### src/rtl/ex_mem_pipe_reg_if.sv
// EX/MEM pipeline register bus: EX-side inputs, stage controls and MEM-side outputs.
interface ex_mem_pipe_reg_if #(
  parameter int unsigned DATA_W     = 32,
  parameter int unsigned REG_ADDR_W = 5,
  parameter int unsigned WB_W       = 2,
  parameter int unsigned CNT_W      = 16
);
  logic                  stall;
  logic                  flush;
  logic                  EX_valid;
  logic [WB_W-1:0]       EX_wb;
  logic [2:0]            EX_m;
  logic [DATA_W-1:0]     EX_branch_target;
  logic                  EX_zero;
  logic [DATA_W-1:0]     EX_alu_result;
  logic [DATA_W-1:0]     EX_reg_data2;
  logic [REG_ADDR_W-1:0] EX_reg_dst_mux_out;

  logic                  MEM_valid;
  logic [WB_W-1:0]       MEM_wb;
  logic                  MEM_branch;
  logic                  MEM_mem_read;
  logic                  MEM_mem_write;
  logic [DATA_W-1:0]     MEM_branch_target;
  logic                  MEM_zero;
  logic [DATA_W-1:0]     MEM_alu_result;
  logic [DATA_W-1:0]     MEM_reg_data2;
  logic [REG_ADDR_W-1:0] MEM_reg_dst_mux_out;
  logic                  MEM_pc_src;
  logic [CNT_W-1:0]      bubble_count;

  modport master (
    output stall, flush, EX_valid, EX_wb, EX_m, EX_branch_target, EX_zero,
           EX_alu_result, EX_reg_data2, EX_reg_dst_mux_out,
    input  MEM_valid, MEM_wb, MEM_branch, MEM_mem_read, MEM_mem_write,
           MEM_branch_target, MEM_zero, MEM_alu_result, MEM_reg_data2,
           MEM_reg_dst_mux_out, MEM_pc_src, bubble_count
  );

  modport slave (
    input  stall, flush, EX_valid, EX_wb, EX_m, EX_branch_target, EX_zero,
           EX_alu_result, EX_reg_data2, EX_reg_dst_mux_out,
    output MEM_valid, MEM_wb, MEM_branch, MEM_mem_read, MEM_mem_write,
           MEM_branch_target, MEM_zero, MEM_alu_result, MEM_reg_data2,
           MEM_reg_dst_mux_out, MEM_pc_src, bubble_count
  );
endinterface

### src/rtl/ex_mem_pipe_reg.sv
// Parametrised EX/MEM pipeline register: DEPTH retiming stages with valid,
// stall/flush, registered branch-taken decode and a saturating bubble counter.
module ex_mem_pipe_reg #(
  parameter int unsigned DATA_W     = 32,
  parameter int unsigned REG_ADDR_W = 5,
  parameter int unsigned WB_W       = 2,
  parameter int unsigned DEPTH      = 1,
  parameter int unsigned CNT_W      = 16
) (
  input  logic               clk,
  input  logic               startin,
  ex_mem_pipe_reg_if.slave   bus
);

  typedef struct packed {
    logic                  valid;
    logic [WB_W-1:0]       wb;
    logic                  branch;
    logic                  mem_read;
    logic                  mem_write;
    logic [DATA_W-1:0]     branch_target;
    logic                  zero;
    logic [DATA_W-1:0]     alu_result;
    logic [DATA_W-1:0]     reg_data2;
    logic [REG_ADDR_W-1:0] reg_dst;
  } stage_t;

  generate
    if (DEPTH < 1 || DEPTH > 4) begin : g_bad_depth
      $error("ex_mem_pipe_reg: DEPTH must be in 1..4");
    end
  endgenerate

  stage_t           stg [DEPTH];
  stage_t           ex_in;
  logic [CNT_W-1:0] bubbles;

  // Bubbles enter with all controls forced low so no side effect can leak.
  always_comb begin
    ex_in               = '0;
    ex_in.valid         = bus.EX_valid;
    ex_in.branch_target = bus.EX_branch_target;
    ex_in.zero          = bus.EX_zero;
    ex_in.alu_result    = bus.EX_alu_result;
    ex_in.reg_data2     = bus.EX_reg_data2;
    ex_in.reg_dst       = bus.EX_reg_dst_mux_out;
    if (bus.EX_valid) begin
      ex_in.wb        = bus.EX_wb;
      ex_in.branch    = bus.EX_m[2];
      ex_in.mem_read  = bus.EX_m[1];
      ex_in.mem_write = bus.EX_m[0];
    end
  end

  always_ff @(posedge clk) begin
    if (startin) begin
      for (int unsigned i = 0; i < DEPTH; i++) begin
        stg[i] <= '0;
      end
    end else if (bus.flush) begin
      for (int unsigned i = 0; i < DEPTH; i++) begin
        stg[i].valid     <= 1'b0;
        stg[i].wb        <= '0;
        stg[i].branch    <= 1'b0;
        stg[i].mem_read  <= 1'b0;
        stg[i].mem_write <= 1'b0;
      end
    end else if (!bus.stall) begin
      stg[0] <= ex_in;
      for (int unsigned i = 1; i < DEPTH; i++) begin
        stg[i] <= stg[i-1];
      end
    end
  end

  // Counts on flush cycles too: only stall or reset stop it.
  always_ff @(posedge clk) begin
    if (startin) begin
      bubbles <= '0;
    end else if (!bus.stall && !stg[DEPTH-1].valid && bubbles != '1) begin
      bubbles <= bubbles + 1'b1;
    end
  end

  assign bus.MEM_valid           = stg[DEPTH-1].valid;
  assign bus.MEM_wb              = stg[DEPTH-1].wb;
  assign bus.MEM_branch          = stg[DEPTH-1].branch;
  assign bus.MEM_mem_read        = stg[DEPTH-1].mem_read;
  assign bus.MEM_mem_write       = stg[DEPTH-1].mem_write;
  assign bus.MEM_branch_target   = stg[DEPTH-1].branch_target;
  assign bus.MEM_zero            = stg[DEPTH-1].zero;
  assign bus.MEM_alu_result      = stg[DEPTH-1].alu_result;
  assign bus.MEM_reg_data2       = stg[DEPTH-1].reg_data2;
  assign bus.MEM_reg_dst_mux_out = stg[DEPTH-1].reg_dst;
  assign bus.MEM_pc_src          = stg[DEPTH-1].valid & stg[DEPTH-1].branch & stg[DEPTH-1].zero;
  assign bus.bubble_count        = bubbles;

endmodule

### src/flat_wrapper.sv
// flat-port wrapper written by rule: the top's interface ports become plain ports
module ex_mem_pipe_reg_flat 
#(
  parameter int unsigned DATA_W     = 32,
  parameter int unsigned REG_ADDR_W = 5,
  parameter int unsigned WB_W       = 2,
  parameter int unsigned DEPTH      = 1,
  parameter int unsigned CNT_W      = 16
)
  (clk, startin, bus_stall, bus_flush, bus_EX_valid, bus_EX_wb, bus_EX_m, bus_EX_branch_target, bus_EX_zero, bus_EX_alu_result, bus_EX_reg_data2, bus_EX_reg_dst_mux_out, bus_MEM_valid, bus_MEM_wb, bus_MEM_branch, bus_MEM_mem_read, bus_MEM_mem_write, bus_MEM_branch_target, bus_MEM_zero, bus_MEM_alu_result, bus_MEM_reg_data2, bus_MEM_reg_dst_mux_out, bus_MEM_pc_src, bus_bubble_count);
  ex_mem_pipe_reg_if #(.DATA_W(DATA_W), .REG_ADDR_W(REG_ADDR_W), .WB_W(WB_W), .CNT_W(CNT_W)) bus_i ();
  input  logic clk;
  input  logic startin;
  input wire logic [$bits(bus_i.stall)-1:0] bus_stall;
  input wire logic [$bits(bus_i.flush)-1:0] bus_flush;
  input wire logic [$bits(bus_i.EX_valid)-1:0] bus_EX_valid;
  input wire logic [$bits(bus_i.EX_wb)-1:0] bus_EX_wb;
  input wire logic [$bits(bus_i.EX_m)-1:0] bus_EX_m;
  input wire logic [$bits(bus_i.EX_branch_target)-1:0] bus_EX_branch_target;
  input wire logic [$bits(bus_i.EX_zero)-1:0] bus_EX_zero;
  input wire logic [$bits(bus_i.EX_alu_result)-1:0] bus_EX_alu_result;
  input wire logic [$bits(bus_i.EX_reg_data2)-1:0] bus_EX_reg_data2;
  input wire logic [$bits(bus_i.EX_reg_dst_mux_out)-1:0] bus_EX_reg_dst_mux_out;
  output wire logic [$bits(bus_i.MEM_valid)-1:0] bus_MEM_valid;
  output wire logic [$bits(bus_i.MEM_wb)-1:0] bus_MEM_wb;
  output wire logic [$bits(bus_i.MEM_branch)-1:0] bus_MEM_branch;
  output wire logic [$bits(bus_i.MEM_mem_read)-1:0] bus_MEM_mem_read;
  output wire logic [$bits(bus_i.MEM_mem_write)-1:0] bus_MEM_mem_write;
  output wire logic [$bits(bus_i.MEM_branch_target)-1:0] bus_MEM_branch_target;
  output wire logic [$bits(bus_i.MEM_zero)-1:0] bus_MEM_zero;
  output wire logic [$bits(bus_i.MEM_alu_result)-1:0] bus_MEM_alu_result;
  output wire logic [$bits(bus_i.MEM_reg_data2)-1:0] bus_MEM_reg_data2;
  output wire logic [$bits(bus_i.MEM_reg_dst_mux_out)-1:0] bus_MEM_reg_dst_mux_out;
  output wire logic [$bits(bus_i.MEM_pc_src)-1:0] bus_MEM_pc_src;
  output wire logic [$bits(bus_i.bubble_count)-1:0] bus_bubble_count;
  assign bus_i.stall = bus_stall;
  assign bus_i.flush = bus_flush;
  assign bus_i.EX_valid = bus_EX_valid;
  assign bus_i.EX_wb = bus_EX_wb;
  assign bus_i.EX_m = bus_EX_m;
  assign bus_i.EX_branch_target = bus_EX_branch_target;
  assign bus_i.EX_zero = bus_EX_zero;
  assign bus_i.EX_alu_result = bus_EX_alu_result;
  assign bus_i.EX_reg_data2 = bus_EX_reg_data2;
  assign bus_i.EX_reg_dst_mux_out = bus_EX_reg_dst_mux_out;
  assign bus_MEM_valid = bus_i.MEM_valid;
  assign bus_MEM_wb = bus_i.MEM_wb;
  assign bus_MEM_branch = bus_i.MEM_branch;
  assign bus_MEM_mem_read = bus_i.MEM_mem_read;
  assign bus_MEM_mem_write = bus_i.MEM_mem_write;
  assign bus_MEM_branch_target = bus_i.MEM_branch_target;
  assign bus_MEM_zero = bus_i.MEM_zero;
  assign bus_MEM_alu_result = bus_i.MEM_alu_result;
  assign bus_MEM_reg_data2 = bus_i.MEM_reg_data2;
  assign bus_MEM_reg_dst_mux_out = bus_i.MEM_reg_dst_mux_out;
  assign bus_MEM_pc_src = bus_i.MEM_pc_src;
  assign bus_bubble_count = bus_i.bubble_count;
  ex_mem_pipe_reg #(.DATA_W(DATA_W), .REG_ADDR_W(REG_ADDR_W), .WB_W(WB_W), .DEPTH(DEPTH), .CNT_W(CNT_W)) u_core (.clk(clk), .startin(startin), .bus(bus_i));
endmodule
### config.mk
export PLATFORM = asap7
export DESIGN_NAME = ex_mem_pipe_reg_flat
export DESIGN_NICKNAME = d
export VERILOG_FILES = /design/src/rtl/ex_mem_pipe_reg_if.sv /design/src/rtl/ex_mem_pipe_reg.sv /design/src/flat_wrapper.sv
export SDC_FILE = /design/constraint.sdc
export NUM_CORES = 1
export LEC_CHECK = 0
export BUFFER_PORTS_ARGS = -buffer_cell BUFx2_ASAP7_75t_R
export CAP_MARGIN = 20
export CORE_ASPECT_RATIO = 1.1
export CORE_UTILIZATION = 40
export CORNER = WC
export CTS_CLUSTER_SIZE = 24
export DETAILED_ROUTE_END_ITERATION = 12
export PLACE_DENSITY_LB_ADDON = 0.3
export SKIP_CTS_REPAIR_TIMING = 1
export SLEW_MARGIN = 40
export SYNTH_ARGS = -nofsm -noshare
export SYNTH_HDL_FRONTEND = slang
export SYNTH_SLANG_ARGS = --single-unit
### constraint.sdc
# times in ps, capacitances in fF
create_clock -name clk -period 1150 [get_ports clk]
set_input_delay 172.5 -clock clk [delete_from_list [all_inputs] [get_ports clk]]
set_output_delay 172.5 -clock clk [all_outputs]
set_load 10 [all_outputs]
Word-level counts from Yosys, hierarchy flattened:

Memory sizes are Yosys's and may differ from the RTL's.
Index checks and enable logic that the tools add are counted.

* $add $sub $neg: 1
* eq/ne operators: 1
* muxes and demuxes: 14
* bitwise gates (word level): 2
* reduce and logical (&&, ||, !) cells: 6

Operator list (number)
* $mux W108: 2
* $reduce_or A108 Y1: 2
* $add A16 B1 Y16 const B: 1
* $ne A16 B16 Y1 const B: 1
* $mux W1: 9
* $mux W5: 1
* $mux W2: 2
* $and A1 B1 Y1: 2
* $logic_and A1 B1 Y1: 2
* $logic_not A1 Y1: 2

* flip-flop bits (word level): 16
* bits in writable memories: 108
* output and inout bits: 125
* word-level logic and storage cells: 26
* memories: 1

Memories
* u_core.stg: words 1, bits a word 108, rd ports 1, clocked after memory_dff 0, wr ports 5, RTL line ex_mem_pipe_reg.sv:34 `stage_t stg [DEPTH];`

Longest topological paths before layout:

Gate-level depths: netlist of the first run.

* depth in word-level cells: 6
* mapped depth: 7

Worst setup path before layout of the first run:

Ideal clock, no wire load.

* path kind: input to register
* start point: in startin
* end point: mem u_core.stg[0][99] in the netlist's numbering
* setup time: 28.3 ps
* arrival: 452.3 ps
* data required time: 1121.7 ps
* setup slack: 669.4 ps
* cell stages on the path: 7
* buffers on the path: 4
* cell sequence: BUFx2 OR3x1 BUFx2 BUFx2 BUFx2 OAI21x1 OA21x2

RTL lines
* start, declared: RTL line flat_wrapper.sv:13 `input logic startin;`
* end, declared: RTL line ex_mem_pipe_reg.sv:34

==> results.yml, run 1 <==
clock_tree:
  cts_tree: "built"
  clk_pin_slew_ps: 22
  cts_sinks: 124
  clockBufferDepth: 2
  ctsHtreeMaxLevel: 4
  cts-root-buf: "BUFx4"
  insertion_delay_ps: 121
  cts_buffers: 17
floorplanning:
  dieArea_sq_um: 251
  fp-row-count: 53
  dieWidth_um: 15.2
  core_area_sq_um: 188
  dieHeight_um: 16.5
  ioPinCount: 237
  initial_core_util_pct: 40.8
pwr:
  leakagePower_nw: 1440
  p_per_area_nw_per_um2: 2990
  ir_drop_v: 0.00118
  total_power_uw: 307
synth:
  syn_nets: 696
  synthSimpleGateAreaFrac_pct: 7.37
  ys_warn_count: 1
  synth_cells: 584
  ys_ff_latch: 124
  synth-xor-area-share_pct: 0
  synth_fa_ha_area_share_pct: 0
  syn_area_sq_um: 76.6
  synth.avg_cell_area_sq_um: 0.131
  synth_comb_area_leader: "compound AO/OA/AOI/OAI gates"
  synth_compound_area_share_pct: 33.5
  synth_cell_types: 28
  synth_seq_area_share_pct: 47.2
global_routing:
  grt_pass1_vias: 5770
  gr-total-overflow: 0
  grt_max_degree: 35
  grt_util_all_layers_pct: 8.12
  grt_pass1_wl_mm: 2.64
routing:
  wl_per_cell_um: 1.79
  drt_iter0_drc: 146
  drt_pass1_iterations: 3
  viasPerCell: 6.12
  postRouteWirelength_mm: 1.66
  antenna_left: 0
  via_count: 5657
  drc_errors: 0
sta:
  fin_skew_ps: 7.20
  worst_pin_slew_ps: 147
  relSlewSlack_pct: 54.1
  setup_violations: 0
  min_period_ps: 538
  grt_setup_unrepaired: "false"
  hold_viol: 0
  fin_crit_sh_pct: 46.8
  fin_setup_tns_ps: 0
  clock.fmax_mhz: 1860
  drv_slew: 0
worst_setup_path:
  worstPathArrival_ps: 628
  path_max_fanout: 34
  cp-end-kind: "flip-flop"
  start_kind: "input port"
  critical_path_class: "in2reg"
  crit_required_ps: 1241
place:
  io_buffers: 236
  place_congestion: 0.555
  dp_hpwl_mm: 1.33
  placed_cells: 892
flow_run:
  cap_violations: 0
finish:
  n_antenna_cell: 0
  finalNetCount: 917
  layout-drive-gt1-share_pct: 50.2
  fin_cells: 924
  area_growth_pct: 34.1
  layout_common_cells: "BUFx2, INVx1, DFFHQNx1, OAI21x1, OA21x2"
  final_common_cell: "BUFx2"
status:
  outcome: "complete, no violations"
worst_hold_path:
  hp-class: "in2reg"
-- worst max-delay path, cell delays in order --
cell and delay (ps):
BUFx5 42, BUFx16f 42, OR3x1 85, BUFx3 93, BUFx6f 67, BUFx16f 51
OAI21x1 18, OA21x2 35
-- worst paths after layout --
path,cells past startpoint,startpoint,endpoint,slack [ps]
hold reg to reg,1,u_core.bus.bubble_count[15],u_core.bus.bubble_count[15],92
setup / recovery,8,startin,u_core.stg[0][65],612
setup reg to reg,4,u_core.bus.bubble_count[3],u_core.bus.bubble_count[10],707
hold / removal,2,startin,u_core.bus.bubble_count[15],82
-- logic make-up after synthesis --
group           after synthesis
flops                       124
compound gates              231
buf+inv                     174
simple gates                 55
-- area by class of cell --
class | instances | area (sq um)
clock buffers | 24 | 5.60
clock inverters | 8 | 0.714
fillers | 946 | 85.1
inverters | 127 | 5.57
multi-input cells | 286 | 31.3
flip-flops and latches | 124 | 36.2
well taps | 106 | 3.09
repair buffers | 249 | 20.3
-- synthesized netlist by cell type --
cell | n | share of area [%]
DFFHQNx1 | 124 | 47
OR2x2 | 6 | 0.69
INVx1 | 126 | 7.2
AOI21x1 | 4 | 0.61
AND4x1 | 1 | 0.13
INVx2 | 1 | 0.076
BUFx2 | 44 | 4.2
NOR2x1 | 5 | 0.57
AND2x2 | 7 | 0.80
NAND2x1 | 3 | 0.34
OR3x1 | 5 | 0.57
BUFx3 | 1 | 0.11
OR4x1 | 4 | 0.53
AOI211x1 | 1 | 0.23
OA21x2 | 104 | 14
BUFx6f | 2 | 0.38
AND3x1 | 6 | 0.69
AND5x1 | 1 | 0.15
OR5x2 | 1 | 0.17
OR4x2 | 4 | 0.61
OR5x1 | 6 | 0.91
OA211x2 | 5 | 0.76
AO21x1 | 2 | 0.23
OAI21x1 | 109 | 17
AO211x2 | 1 | 0.30
AO22x1 | 5 | 0.86
NOR3x1 | 5 | 1.0
AND4x2 | 1 | 0.15
-- flip-flops by register name, indices dropped and copies added, names as in the netlist --
register / cells
u_core.bus.bubble_count: 16
u_core.stg: 108
-- metal layers --
metal  vias up  wire [um]  global-route usage (%)
M4         125        208                    4.37
M7           -          0                       0
M6           0          0                       0
M2        2819        609                    17.0
M1        2334          -                       -
M5           0        102                    3.31
M3         379        736                    15.3
-- power by group --
| part | switching, mW | internal, mW | leakage (nW) | total [mW] |
|---|---|---|---|---|
| logic | 0.0412 | 0.0221 | 965 | 0.0643 |
| clock network | 0.0432 | 0.0843 | 130 | 0.128 |
| registers | 0.00519 | 0.110 | 343 | 0.115 |
| total | 0.0896 | 0.216 | 1440 | 0.307 |
-- per-stage QoR --
stage	util [%]	hold WS (ps)	setup WS, ps	cell area, sq um
after floorplan	-	87.3	669	76.6
after global placement	50.0	90.0	441	93.9
after detailed placement	51.3	92.7	497	96.4
after CTS	54.7	79.2	612	103
after global routing	54.7	76.8	600	103
final	54.7	82.4	612	103
No activity file was read; power rests on OpenSTA's default activity.
==> run 2: changes to the inputs <==
clock period = 525 ps   (was 1150 ps; I/O delays follow)
==> run 2 against run 1 <==
Net effect:
- sequential power up 120%
- setup slack worse by 530 ps
- final cell count up 11%
- utilization up 3.1 points
- sequential share of layout area down 1.9 points
- critical endpoint is now u_core.bus.bubble_count[10]
==> results.yml, run 2 (synthesis gave the netlist of run 1 again) <==
routing:
  drt_iter0_drc: 117
  antenna_left: 0
  drt_pass1_iterations: 3
  via_count: 6161
  viasPerCell: 6.00
  drc_errors: 0
  postRouteWirelength_mm: 1.73
  wl_per_cell_um: 1.68
worst_setup_path:
  crit_required_ps: 619
  cp_slowest_stage_delay_ps: 114
  worstPathArrival_ps: 536
  cp_slowest_cell: "OR5x1"
  cp-end-kind: "flip-flop"
  crit_buf_inv: 0
  setup.worst_path.start: "u_core.bus.bubble_count[3]"
  start_kind: "flip-flop"
  crit_top_cell: "OR5x1"
  crit_chain: "OR5x1, OR5x1, OR5x1, OAI21x1"
  critical_path_class: "reg2reg"
  crit_family: "simple AND/OR/NAND/NOR gates"
  r2r-start: "u_core.bus.bubble_count[3]"
  path_max_fanout: 6
floorplanning:
  dieWidth_um: 15.2
  ioPinCount: 237
  fp-row-count: 53
  initial_core_util_pct: 40.8
  dieArea_sq_um: 251
  dieHeight_um: 16.5
  core_area_sq_um: 188
clock_tree:
  cts-root-buf: "BUFx4"
  clk_pin_slew_ps: 23
  clockBufferDepth: 2
  ctsHtreeMaxLevel: 4
  insertion_delay_ps: 122
  cts_tree: "built"
  cts_buffers: 17
  cts_sinks: 124
place:
  dp_hpwl_mm: 1.28
  place_congestion: 0.545
  placed_cells: 894
  io_buffers: 236
  dpl_cell_area_sq_um: 95.3
worst_hold_path:
  worst_hold_startpoint: "bus_flush"
  hp-class: "in2reg"
finish:
  seq_area_sq_um: 36.2
  final_cell_area_sq_um: 109
  layout-drive-gt1-share_pct: 55.8
  n_fill_cell: 868
  largest_reg_flops: 108
  fin_cells: 1027
  layout_common_cells: "BUFx2, INVx1, DFFHQNx1, OAI21x1, OA21x2"
  largest_register: "u_core.stg"
  final_common_cell: "BUFx2"
  n_antenna_cell: 0
  multiInputGateArea_sq_um: 31.3
  area_growth_pct: 41.8
  finalNetCount: 1021
status:
  outcome: "complete, no violations"
pwr:
  p_per_area_nw_per_um2: 6100
  leakagePower_nw: 1490
  ir_drop_v: 0.00244
global_routing:
  gr-total-overflow: 0
  grt_max_degree: 46
  grt_pass1_vias: 5589
  grt_util_all_layers_pct: 7.94
  grt_pass1_wl_mm: 2.57
sta:
  fin_skew_ps: 8.39
  relSlewSlack_pct: 46.2
  grt_setup_unrepaired: "false"
  fin_crit_sh_pct: 84.1
  drv_slew: 0
  clock.fmax_mhz: 2270
  hold_viol: 0
  worst_pin_slew_ps: 172
  fin_setup_tns_ps: 0
  min_period_ps: 441
  fin_hold_ws_ps: 15.6
  setup_violations: 0
flow_run:
  cap_violations: 0
run 2: cell types whose count changed in the layout (fill, tap and decap cells not counted), moves of 3 or more:
cell,delta
BUFx2,+107
BUFx6f,+4
BUFx4f,+3
BUFx16f,-5
run 2: through the flow:
step / power [mW] / setup WS (ps) / utilization (%)
finish: 0.662 / 83.5 / 57.8
global route: 0.679 / 68.4 / 57.8
CTS: 0.656 / 79.6 / 53.9
detailed placement: 0.397 / 92.7 / 50.8
global placement: 0.395 / 95.1 / 50.4
floorplan: 0.362 / 105 / -
run 2: routing by layer:
layer	up-vias	wire length (um)	track usage [%]
M1	2541	-	-
M2	3107	644	17.1
M3	396	774	14.0
M4	117	206	4.49
M5	0	101	3.77
M6	0	0	0
M7	-	0	0
run 2: area by class of cell:
class / instances / area share (%)
flip-flops and latches: 124 / 33.3
multi-input cells: 286 / 28.8
repair buffers: 353 / 24.6
inverters: 127 / 5.13
clock buffers: 26 / 4.98
well taps: 106 / 2.85
clock inverters: 5 / 0.389
run 2: final timing paths:
path	endpoint	slack, ps	cells past startpoint
max	u_core.bus.bubble_count[10]	84	4
min	u_core.stg[0][102]	16	3
min reg2reg	u_core.bus.bubble_count[15]	92	1
max reg2reg	u_core.bus.bubble_count[10]	84	4
run 2: worst min-delay path, delay by kind of cell:
kind | cells | cell delay (ps)
buffers and inverters | 1 | 21
AND/OR/NAND/NOR | 2 | 57
run 2: report_power, final:
part	internal (mW)	leakage (nW)	switching [mW]	total, mW
logic	0.0545	1030	0.0929	0.148
registers	0.240	343	0.0112	0.252
clock network	0.171	119	0.0909	0.262
==> run 3: changes to the inputs <==
ABC_AREA = 1   (was default)
clock period = 450 ps   (was 525 ps; I/O delays follow)
==> run 3 against run 2 <==
Net effect:
- synthesized area about the same
- register-to-register slack got worse by 35 ps
- utilization down 2.8 points
- global-route usage increased by 0.22 points
- sequential cell count stayed put
- critical path depth shrank 1
- critical path type is now reg2out
- largest cell class unchanged
- largest power group unchanged
==> results.yml, run 3 <==
status:
  outcome: "complete, no violations"
synth:
  synth_common_cells: "BUFx2, INVx1, DFFHQNx1, AO32x1, NOR2x1"
  yosysTopAreaCell: "DFFHQNx1"
  yosysMostFrequentCell: "BUFx2"
  synth_top_area_share_pct: 47.3
  synth_flop_cell: "DFFHQNx1"
  ys_warn_count: 1
  synth_seq_area_share_pct: 47.3
  syn_area_sq_um: 76.5
  synth_cells: 615
  ys_ff_latch: 124
  syn_nets: 727
  async_flop_share_pct: 0
  synth_area_leaders: "DFFHQNx1, AO32x1, BUFx2, INVx1, AOI21x1"
  synth.avg_cell_area_sq_um: 0.124
  synth_cell_types: 22
clock_tree:
  cts-root-buf: "BUFx4"
  insertion_delay_ps: 123
  clockBufferDepth: 2
  cts_buffers: 17
  clk_pin_slew_ps: 22
  ctsHtreeMaxLevel: 4
  cts_sinks: 124
  cts_tree: "built"
finish:
  seq_area_sq_um: 36.2
  layout_common_cells: "BUFx2, INVx1, DFFHQNx1, AO32x1, NOR2x1"
  largest_register: "u_core.stg"
  final_common_cell: "BUFx2"
  finalNetCount: 977
  n_antenna_cell: 0
  utilization_pct: 55.1
  largest_reg_flops: 108
  fin_cells: 984
  layout-drive-gt1-share_pct: 49.4
  final_cell_area_sq_um: 103
  multiInputGateArea_sq_um: 24.5
  area_growth_pct: 35.1
  n_fill_cell: 889
worst_setup_path:
  reg2reg_depth: 6
  endpoint: "bus_bubble_count[11]"
  start_kind: "flip-flop"
  path_max_fanout: 4
  critical_path_class: "reg2out"
  crit_required_ps: 383
  rrSetupSlack_ps: 49
  reg2reg_to: "u_core.bus.bubble_count[2]"
  setup.worst_path.start: "u_core.bus.bubble_count[11]"
  r2r-start: "u_core.bus.bubble_count[9]"
  cp-end-kind: "primary output"
  worstPathArrival_ps: 350
global_routing:
  grt_pass1_vias: 5513
  gr-total-overflow: 0
  grt_max_degree: 67
  grt_pass1_wl_mm: 2.62
  grt_util_all_layers_pct: 8.16
place:
  post-place-ws_ps: 47.9
  placed_cells: 833
  place_congestion: 0.550
  io_buffers: 236
  dpl_cell_area_sq_um: 88.2
  dp_hpwl_mm: 1.31
floorplanning:
  dieHeight_um: 16.5
  dieArea_sq_um: 251
  dieWidth_um: 15.2
  core_area_sq_um: 188
  ioPinCount: 237
  initial_core_util_pct: 40.7
  fp-row-count: 53
pwr:
  swShare_pct: 26.6
  internal-power_uw: 516
  pwr-share-seq_pct: 39.1
  clockPowerShare_pct: 44.6
  ir_drop_v: 0.00262
  leakagePower_nw: 1330
  switchingPower_uw: 187
  p_per_area_nw_per_um2: 6810
  power_frac_comb_pct: 16.4
routing:
  via_count: 6183
  viasPerCell: 6.28
  drt_iter0_drc: 117
  antenna_left: 0
  drt_pass1_iterations: 4
  drc_errors: 0
  wl_per_cell_um: 1.88
  postRouteWirelength_mm: 1.85
sta:
  fin_crit_sh_pct: 92.9
  clock.fmax_mhz: 2390
  drv_slew: 0
  fin_skew_ps: 8.38
  layout_setup_ws_ps: 32.2
  setup_violations: 0
  fin_setup_tns_ps: 0
  grt_setup_unrepaired: "false"
  hold_viol: 0
  worst_pin_slew_ps: 181
  min_period_ps: 418
  relSlewSlack_pct: 43.5
flow_run:
  cap_violations: 0
worst_hold_path:
  hp-class: "in2reg"
==> run 3: logic make-up after synthesis <==
logic type | synth area share (%)
buf+inv | 20.8
compound gates | 21.5
flops | 47.3
simple gates | 10.5
==> run 3: final cells by class <==
class | count | area share [%]
Clock inverter | 8 | 0.902
Tap cell | 106 | 2.99
Timing Repair Buffer | 370 | 26.8
Inverter | 130 | 5.56
Clock buffer | 24 | 5.15
Multi-Input combinational cell | 222 | 23.7
Sequential cell | 124 | 35.0
==> run 3: worst min path at each step <==
stage | end | cells after the start | slack [ps] | from
global route | u_core.stg[0][65] | 3 | -0.6 | bus_EX_alu_result[28]
finish | u_core.stg[0][26] | 3 | 8 | bus_EX_reg_data2[21]
floorplan | u_core.stg[0][102] | 2 | 81 | bus_EX_m[0]
CTS | u_core.stg[0][26] | 2 | -23 | bus_EX_reg_data2[21]
detailed placement | u_core.bus.bubble_count[15] | 1 | 87 | u_core.bus.bubble_count[15]
global placement | u_core.bus.bubble_count[15] | 1 | 86 | u_core.bus.bubble_count[15]
==> run 3: metal layers <==
layer,track usage (%),vias to the layer above,wire [um]
M7,0,-,0
M6,0,0,0
M5,4.22,0,130
M4,4.06,149,217
M3,15.8,465,887
M2,16.2,3122,611
M1,-,2447,-
==> run 3: critical path, stage by stage (launching register included) <==
cell,delay [ps]
DFFHQNx1,85
BUFx2,48
INVx1,28
BUFx2,65
==> run 3: power by group through the flow <==
stage	Clock [mW]	Sequential, mW	Combinational [mW]
2_1_floorplan	0	0.283	0.0815
3_3_place_gp	0	0.283	0.0987
3_5_place_dp	0	0.283	0.100
4_1_cts	0.318	0.275	0.101
5_1_grt	0.327	0.276	0.119
6_report	0.314	0.275	0.115
==> run 3: per-stage QoR <==
step | total power [mW] | hold slack [ps]
floorplan | 0.365 | 81.2
global placement | 0.382 | 86.1
detailed placement | 0.384 | 87.0
CTS | 0.694 | -23.2
global route | 0.721 | -0.596
finish | 0.704 | 7.74
